[src/rtl/arbitro_comparador_if.sv]
// Request/result bundle between the two requesters and the shared comparator arbiter.
// The master side drives requests and operands; the slave side returns grants and results.
interface arbitro_comparador_if #(
    parameter int WIDTH  = 6,
    parameter int CWIDTH = 8
);
    logic              req0;
    logic [WIDTH-1:0]  a0;
    logic [WIDTH-1:0]  b0;
    logic              req1;
    logic [WIDTH-1:0]  a1;
    logic [WIDTH-1:0]  b1;
    logic              gnt0;
    logic              gnt1;
    logic              busy;
    logic              valid;
    logic              diferente;
    logic              id;
    logic [CWIDTH-1:0] cont_dif;

    modport master (
        output req0, a0, b0, req1, a1, b1,
        input  gnt0, gnt1, busy, valid, diferente, id, cont_dif
    );

    modport slave (
        input  req0, a0, b0, req1, a1, b1,
        output gnt0, gnt1, busy, valid, diferente, id, cont_dif
    );
endinterface

[src/rtl/arbitro_comparador.sv]
// Round-robin arbiter sharing one WIDTH-bit inequality comparator between two requesters,
// with a registered tagged result pulse and a saturating count of "different" results.
module arbitro_comparador_xor #(
    parameter int WIDTH = 6
) (
    input  logic [WIDTH-1:0] a_i,
    input  logic [WIDTH-1:0] b_i,
    output logic             dif_o
);
    assign dif_o = |(a_i ^ b_i);
endmodule

module arbitro_comparador #(
    parameter int WIDTH  = 6,
    parameter int CWIDTH = 8
) (
    input  logic                  clk,
    input  logic                  reset,
    arbitro_comparador_if.slave   bus
);
    typedef enum logic [1:0] {
        OCIOSO    = 2'd0,
        COMPARA   = 2'd1,
        RESULTADO = 2'd2
    } estado_t;

    estado_t           estado_q;
    logic [WIDTH-1:0]  reg_a_q;
    logic [WIDTH-1:0]  reg_b_q;
    logic              ultimo_q;
    logic              gnt0_q;
    logic              gnt1_q;
    logic              valid_q;
    logic              dif_q;
    logic              id_q;
    logic [CWIDTH-1:0] cont_q;

    logic              hay_req;
    logic              ganador_d;
    logic [WIDTH-1:0]  a_sel;
    logic [WIDTH-1:0]  b_sel;
    logic              dif_d;
    logic [CWIDTH-1:0] cont_d;

    arbitro_comparador_xor #(.WIDTH(WIDTH)) u_xor (
        .a_i   (reg_a_q),
        .b_i   (reg_b_q),
        .dif_o (dif_d)
    );

    // On a tie the requester that was not served last wins; otherwise the lone requester.
    always_comb begin
        hay_req   = bus.req0 | bus.req1;
        ganador_d = 1'b0;
        if (bus.req0 && bus.req1) ganador_d = ~ultimo_q;
        else if (bus.req1)        ganador_d = 1'b1;
        a_sel = ganador_d ? bus.a1 : bus.a0;
        b_sel = ganador_d ? bus.b1 : bus.b0;
    end

    always_comb begin
        cont_d = cont_q;
        if (dif_d && (cont_q != {CWIDTH{1'b1}})) cont_d = cont_q + CWIDTH'(1);
    end

    always_ff @(posedge clk or posedge reset) begin
        if (reset) begin
            estado_q <= OCIOSO;
            reg_a_q  <= '0;
            reg_b_q  <= '0;
            ultimo_q <= 1'b1;
            gnt0_q   <= 1'b0;
            gnt1_q   <= 1'b0;
            valid_q  <= 1'b0;
            dif_q    <= 1'b0;
            id_q     <= 1'b0;
            cont_q   <= '0;
        end else begin
            case (estado_q)
                OCIOSO: begin
                    gnt0_q  <= 1'b0;
                    gnt1_q  <= 1'b0;
                    valid_q <= 1'b0;
                    if (hay_req) begin
                        reg_a_q  <= a_sel;
                        reg_b_q  <= b_sel;
                        id_q     <= ganador_d;
                        ultimo_q <= ganador_d;
                        gnt0_q   <= ~ganador_d;
                        gnt1_q   <= ganador_d;
                        estado_q <= COMPARA;
                    end
                end
                COMPARA: begin
                    dif_q    <= dif_d;
                    valid_q  <= 1'b1;
                    gnt0_q   <= 1'b0;
                    gnt1_q   <= 1'b0;
                    cont_q   <= cont_d;
                    estado_q <= RESULTADO;
                end
                RESULTADO: begin
                    // Requests are deliberately ignored here, giving one comparison per 3 cycles.
                    valid_q  <= 1'b0;
                    estado_q <= OCIOSO;
                end
                default: begin
                    gnt0_q   <= 1'b0;
                    gnt1_q   <= 1'b0;
                    valid_q  <= 1'b0;
                    estado_q <= OCIOSO;
                end
            endcase
        end
    end

    assign bus.gnt0      = gnt0_q;
    assign bus.gnt1      = gnt1_q;
    assign bus.busy      = (estado_q != OCIOSO);
    assign bus.valid     = valid_q;
    assign bus.diferente = dif_q;
    assign bus.id        = id_q;
    assign bus.cont_dif  = cont_q;
endmodule
[src/flat_wrapper.sv]
// flat-port wrapper written by rule: the top's interface ports become plain ports
module arbitro_comparador_flat 
#(
    parameter int WIDTH  = 6,
    parameter int CWIDTH = 8
)
  (clk, reset, bus_req0, bus_a0, bus_b0, bus_req1, bus_a1, bus_b1, bus_gnt0, bus_gnt1, bus_busy, bus_valid, bus_diferente, bus_id, bus_cont_dif);
  arbitro_comparador_if #(.WIDTH(WIDTH), .CWIDTH(CWIDTH)) bus_i ();
  input  logic clk;
  input  logic reset;
  input wire logic [$bits(bus_i.req0)-1:0] bus_req0;
  input wire logic [$bits(bus_i.a0)-1:0] bus_a0;
  input wire logic [$bits(bus_i.b0)-1:0] bus_b0;
  input wire logic [$bits(bus_i.req1)-1:0] bus_req1;
  input wire logic [$bits(bus_i.a1)-1:0] bus_a1;
  input wire logic [$bits(bus_i.b1)-1:0] bus_b1;
  output wire logic [$bits(bus_i.gnt0)-1:0] bus_gnt0;
  output wire logic [$bits(bus_i.gnt1)-1:0] bus_gnt1;
  output wire logic [$bits(bus_i.busy)-1:0] bus_busy;
  output wire logic [$bits(bus_i.valid)-1:0] bus_valid;
  output wire logic [$bits(bus_i.diferente)-1:0] bus_diferente;
  output wire logic [$bits(bus_i.id)-1:0] bus_id;
  output wire logic [$bits(bus_i.cont_dif)-1:0] bus_cont_dif;
  assign bus_i.req0 = bus_req0;
  assign bus_i.a0 = bus_a0;
  assign bus_i.b0 = bus_b0;
  assign bus_i.req1 = bus_req1;
  assign bus_i.a1 = bus_a1;
  assign bus_i.b1 = bus_b1;
  assign bus_gnt0 = bus_i.gnt0;
  assign bus_gnt1 = bus_i.gnt1;
  assign bus_busy = bus_i.busy;
  assign bus_valid = bus_i.valid;
  assign bus_diferente = bus_i.diferente;
  assign bus_id = bus_i.id;
  assign bus_cont_dif = bus_i.cont_dif;
  arbitro_comparador #(.WIDTH(WIDTH), .CWIDTH(CWIDTH)) u_core (.clk(clk), .reset(reset), .bus(bus_i));
endmodule
[config.mk]
export PLATFORM = ihp-sg13g2
export DESIGN_NAME = arbitro_comparador_flat
export DESIGN_NICKNAME = d
export VERILOG_FILES = /design/src/rtl/arbitro_comparador_if.sv /design/src/rtl/arbitro_comparador.sv /design/src/flat_wrapper.sv
export SDC_FILE = /design/constraint.sdc
export NUM_CORES = 1
export LEC_CHECK = 0
export BUFFER_PORTS_ARGS = -buffer_cell sg13g2_buf_2
export CORE_MARGIN = 24
export CORE_UTILIZATION = 46
export DETAILED_ROUTE_END_ITERATION = 10
export PLACE_DENSITY = 0.73
export SLEW_MARGIN = 20
export SYNTH_ARGS = -nofsm -noshare
export SYNTH_HDL_FRONTEND = slang
export SYNTH_SLANG_ARGS = --single-unit
[constraint.sdc]
create_clock -name clk -period 1.1 [get_ports clk]
set_clock_uncertainty 0.05 [all_clocks]
set_input_delay 0.165 -clock clk [delete_from_list [all_inputs] [get_ports clk]]
set_output_delay 0.165 -clock clk [all_outputs]
set_load 0.02 [all_outputs]
==> impl_metrics.ini, run 1 <==
[detailed_routing]
avgViaCountPerCell = 5.90
wl_um = 4820
route.metal4.wl_um = 17
wl_metal3_um = 2200
vias = 1045
ant_nets = 0
drt_iter0_drc = 72
wl_per_cell_um = 27.2
first_pass_iters = 4
route.detailed.drc = 0
metal2_length_um = 2600

[clock_tree]
cts_tree = built
cts_buffers = 5
postCtsHoldBufs = 0
clk_pin_slew_ns = 0.05
clock_sinks = 28
root_buffer = buf_4
clk_path_buf_depth = 2
htreeDepth = 2
insertion_delay_ns = 0.19

[global_route]
track_usage = 0.0465
grt_pass1_vias = 1125
grt_pass1_wl_um = 7300
grt_overflow = 0
antenna_found_initial = 0
grt_max_degree = 9

[setup_path]
cp_num_buf_inv = 0
path_delay_family = simple AND/OR/NAND/NOR gates
cp-end-kind = register
arrival_ns = 1.06
slowest_delay_ns = 0.24
crit_chain = and4_2, nand4_1, a21oi_2, mux2_1
worstSetupPathType = reg2reg
slowest_stage = and4_2
required_ns = 1.13
cp-start-kind = register
rrSetupSlack_ns = 0.07
path_max_fanout = 5

[outcome]
outcome = finished clean

[placement]
portBuffers = 41
gp_congestion = 0.534
place_hpwl_um = 3880

[floorplanning]
n_tap_cell = 0
dieArea_um2 = 14500
coreArea_um2 = 4930
start_util = 0.492
num_io_pins = 42
num_rows = 18
dieWidth_um = 121
die_h_um = 121

[power]
combPwrFrac = 0.325
total_power_uw = 3850
total_leakage_power_uw = 0.138
swShare = 0.277
switching_power_uw = 1070
max-vdd-ir-drop_mv = 17.8
share_seq_of_total_power = 0.580
power.share.clock = 0.095
p_per_area_nw_per_um2 = 1290
p_int_uw = 2780

[cells_and_area]
drive_gt1_frac = 0.345
multiInputGateArea_um2 = 974
diodes = 0
area_growth_pct = 23.0
nFillCells = 264
final_nets = 207
ff_latch_area_um2 = 1370

[sta]
setup_viol_count_final = 0
worst_pin_slew_ns = 0.165
fin_crit_sh = 0.940
drv_slew = 0
max_freq_ghz = 0.967
hold_slack_ns = 0.0960
hold_violations = 0
drv_fanout = 0
period_needed_ns = 1.03
fin_setup_tns_ns = 0
relSlewSlack = 0.934

[synthesis]
synth_cells = 121
postSynthAreaPerCell_um2 = 20.0
yosys_register_bits = 28
ys_seq_area_frac = 0.565
synthesis.area_um2 = 2430
yosysWarnings = 1
ys_types = 25
synth_nets = 149

[job]
drv_cap = 0

[worst_hold_path]
hold_class = in2reg
==> power by group through the flow <==
stage	Sequential, µW	Clock [µW]	Combinational, µW
2_1_floorplan	2310	0	739
3_3_place_gp	2230	0	1210
3_5_place_dp	2240	0	1250
4_1_cts	2230	377	1250
5_1_grt	2270	410	1380
6_report	2230	367	1250
==> per-stage QoR <==
step | cell area [µm²] | util | cells | worst slack [ns]
floorplan | 2430 | - | 121 | 0.0605
global placement | 2890 | 0.586 | 170 | 0.0941
detailed placement | 2890 | 0.586 | 170 | 0.0707
CTS | 2960 | 0.600 | 175 | 0.0515
global route | 2980 | 0.605 | 177 | -0.00346
finish | 2980 | 0.605 | 177 | 0.0660
==> kinds of logic after synthesis <==
group           Yosys count  synth area share
simple gates             28             0.111
flops                    28             0.565
compound gates           26             0.113
buf+inv                  14            0.0352
xor+xnor                  8            0.0479
mux                      17             0.127
==> cell usage in the layout, fill, tap and decap left out, types with 2 or more instances in the layout <==
cell type,netlist,layout
xor2_1,8,8
buf_1,1,6
inv_1,10,10
nand4_1,3,3
a21oi_1,6,6
nor2_2,1,2
a21o_1,3,3
o21ai_1,8,8
mux2_1,17,17
and3_1,2,2
buf_2,1,44
inv_2,2,2
nand2_1,8,8
dfrbpq_1,28,27
nand3_1,2,2
nand2b_1,5,5
a22oi_1,6,6
a221oi_1,2,2
buf_4,0,7
==> final timing paths <==
kind / to / cells past startpoint / startpoint
max reg2reg: u_core.bus.cont_dif[6] / 4 / u_core.bus.cont_dif[3]
min: u_core.reg_b_q[5] / 3 / bus_b0[5]
max in group asynchronous: u_core.estado_q[1] / 3 / reset
max: u_core.bus.cont_dif[6] / 4 / u_core.bus.cont_dif[3]
min in group asynchronous: u_core.bus.cont_dif[7] / 2 / reset
min reg2reg: u_core.bus.gnt0 / 2 / u_core.bus.gnt0
==> registers in the layout, indices dropped and copies added, names as in the netlist <==
signal / cells
u_core.reg_b_q: 6
u_core.bus.gnt0: 1
u_core.bus.valid: 1
u_core.bus.gnt1: 1
u_core.bus.cont_dif: 8
u_core.estado_q: 2
u_core.ultimo_q: 1
u_core.reg_a_q: 6
u_core.bus.id: 1
u_core.bus.diferente: 1
==> tightest hold or removal path: stages <==
cell and delay (ns):
buf_2 0.06, inv_1 0.03, o21ai_1 0.05
==> repair_timing <==
item                       in CTS  in global routing
setup endpoints to repair       0                  5
setup buffers                   0                  2
resized for setup               0                  3
==> layer usage <==
layer | up-vias | share of wire | global-route usage
Metal1 | 564 | - | -
Metal2 | 476 | 0.54 | 0.111
Metal4 | 0 | 0.0035 | 0
Metal5 | - | 0 | 0
Metal3 | 5 | 0.46 | 0.0783
==> Yosys cell counts <==
cell      number  area share
a21o_1         3       0.016
a21oi_1        6       0.022
a21oi_2        1      0.0060
a221oi_1       2       0.012
a22oi_1        6       0.027
and2_1         1      0.0037
and3_1         2       0.010
and4_1         1      0.0060
buf_1          1      0.0030
buf_2          1      0.0037
dfrbpq_1      28        0.57
inv_1         10       0.022
inv_2          2      0.0060
mux2_1        17        0.13
nand2_1        8       0.024
nand2_2        1      0.0045
nand2b_1       5       0.019
nand3_1        2      0.0075
nand4_1        3       0.013
nor2_1         2      0.0060
nor2_2         1      0.0045
nor2b_1        1      0.0037
nor4_2         1      0.0090
o21ai_1        8       0.030
xor2_1         8       0.048
==> layout make-up <==
type | count | share of cell area
inverters | 12 | 0.0231
multi-input cells | 79 | 0.326
clock buffers | 5 | 0.0243
repair buffers | 53 | 0.166
flip-flops and latches | 28 | 0.460
Power figures use the tool's default switching activity.
==> inputs of run 2 (changes only) <==
--- a/config.mk
+++ b/config.mk
@@ -8,7 +8,7 @@
 export BUFFER_PORTS_ARGS = -buffer_cell sg13g2_buf_2
 export CORE_MARGIN = 24
-export CORE_UTILIZATION = 46
+export CORE_UTILIZATION = 52
 export DETAILED_ROUTE_END_ITERATION = 10
-export PLACE_DENSITY = 0.73
+export PLACE_DENSITY = 0.81
 export SLEW_MARGIN = 20
 export SYNTH_ARGS = -nofsm -noshare
--- a/constraint.sdc
+++ b/constraint.sdc
@@ -3,3 +3,3 @@
 set_input_delay 0.165 -clock clk [delete_from_list [all_inputs] [get_ports clk]]
 set_output_delay 0.165 -clock clk [all_outputs]
-set_load 0.02 [all_outputs]
+set_load 0.05 [all_outputs]
==> impl_metrics.ini, run 2 (synthesis gave the netlist of run 1 again) <==
[outcome]
outcome = finished clean

[setup_path]
required_ns = 1.16
r2r-end = u_core.bus.cont_dif[6]
cp-end-kind = register
path_max_fanout = 5
rrSetupSlack_ns = 0.05
cp-start-kind = register
r2r_start = u_core.bus.cont_dif[1]
arrival_ns = 1.10
ff2ff_path_depth = 4
worstSetupPathType = reg2reg

[placement]
gp_congestion = 0.536
place_hpwl_um = 4060
portBuffers = 41

[clock_tree]
clock_sinks = 28
cts_tree = built
cts_buffers = 5
postCtsHoldBufs = 0
htreeDepth = 2
clk_pin_slew_ns = 0.08
insertion_delay_ns = 0.21
root_buffer = buf_2
clk_path_buf_depth = 2

[sta]
max_freq_ghz = 0.955
drv_fanout = 0
rsz0062_at_grt = false
hold_violations = 0
relSlewSlack = 0.903
worst_pin_slew_ns = 0.244
fin_crit_sh = 0.952
period_needed_ns = 1.05
setup_viol_count_final = 0
fin_setup_tns_ns = 0
drv_slew = 0

[floorplanning]
coreArea_um2 = 4380
dieArea_um2 = 13500
n_tap_cell = 0
num_rows = 17
dieWidth_um = 116
start_util = 0.554
die_h_um = 116
num_io_pins = 42

[worst_hold_path]
hold_class = in2reg
min_from = bus_b0[2]
hold_end = u_core.reg_b_q[2]
hold_depth = 3

[power]
total_leakage_power_uw = 0.104
total_power_uw = 4080
p_per_area_nw_per_um2 = 1370
max-vdd-ir-drop_mv = 11.2

[cells_and_area]
area_growth_pct = 22.6
drive_gt1_frac = 0.360
largest_register_ff_count = 8
layout_common_cells = buf_2, dfrbpq_1, mux2_1
diodes = 0
final_nets = 205
layout_commonest_cell = buf_2
final_core_util = 0.679
nFillCells = 224

[detailed_routing]
avgViaCountPerCell = 6.03
route.detailed.drc = 0
vias = 1073
wl_um = 4950
route.metal4.wl_um = 118
drt_iter0_drc = 69
first_pass_iters = 4
ant_nets = 0
wl_metal3_um = 2240
maxUsedRoutingLayer = Metal4
wl_per_cell_um = 27.8
metal2_length_um = 2590

[global_route]
track_usage = 0.0515
grt_overflow = 0
grt_pass1_wl_um = 7560
grt_max_degree = 9
grt_pass1_vias = 1123
antenna_found_initial = 0

[job]
drv_cap = 0
run 2: cell types whose count changed in the layout (fill, tap and decap cells not counted), sizes merged:
cell / previous run / this run
buf: 58 / 59
run 2: critical path: stages, from the launching register on:
cell	delay, ns
dfrbpq_2	0.23
and4_1	0.23
nand4_1	0.16
a21oi_2	0.10
mux2_1	0.17
run 2: power breakdown:
part	internal [µW]	switching, µW	total, µW
Clock	122	206	328
Sequential	2030	236	2270
Combinational	602	881	1480
run 2: per-stage QoR:
step           hold WS, ns  area (µm²)  cells  setup slack [ns]
2_1_floorplan        0.204        2430    121            0.0443
3_3_place_gp         0.221        2870    169             0.106
3_5_place_dp         0.226        2870    169            0.0750
4_1_cts             0.0555        2940    177            0.0446
5_1_grt             0.0352        2970    178          0.000609
6_report            0.0707        2970    178            0.0529
run 2: layout make-up:
| class | instances | area, µm² | share of cell area |
|---|---|---|---|
| clock buffer | 8 | 67.1 | 0.0226 |
| inverter | 12 | 68.9 | 0.0232 |
| multi-input combinational | 79 | 973 | 0.327 |
| sequential | 28 | 1390 | 0.466 |
| timing repair buffer | 51 | 479 | 0.161 |
run 2: how the worst max path moves through the flow:
stage,from,cells after the start,endpoint
after global routing,u_core.reg_b_q[5],4,u_core.bus.cont_dif[1]
after CTS,u_core.reg_a_q[2],5,u_core.bus.cont_dif[1]
final,u_core.bus.cont_dif[1],4,u_core.bus.cont_dif[6]
after global placement,u_core.reg_a_q[1],5,u_core.bus.cont_dif[3]
after floorplan,u_core.bus.cont_dif[1],4,u_core.bus.cont_dif[6]
after detailed placement,u_core.reg_a_q[1],5,u_core.bus.cont_dif[4]
run 2: what timing repair did:
item | in CTS | in global routing
setup endpoints to repair | 0 | 10
setup buffers | 0 | 2
gates resized for setup | 0 | 5
run 2: layer usage:
layer   vias to the layer above  track usage
Metal5                        -            0
Metal4                        0            0
Metal3                       19       0.0814
Metal2                      493        0.130
Metal1                      561            -
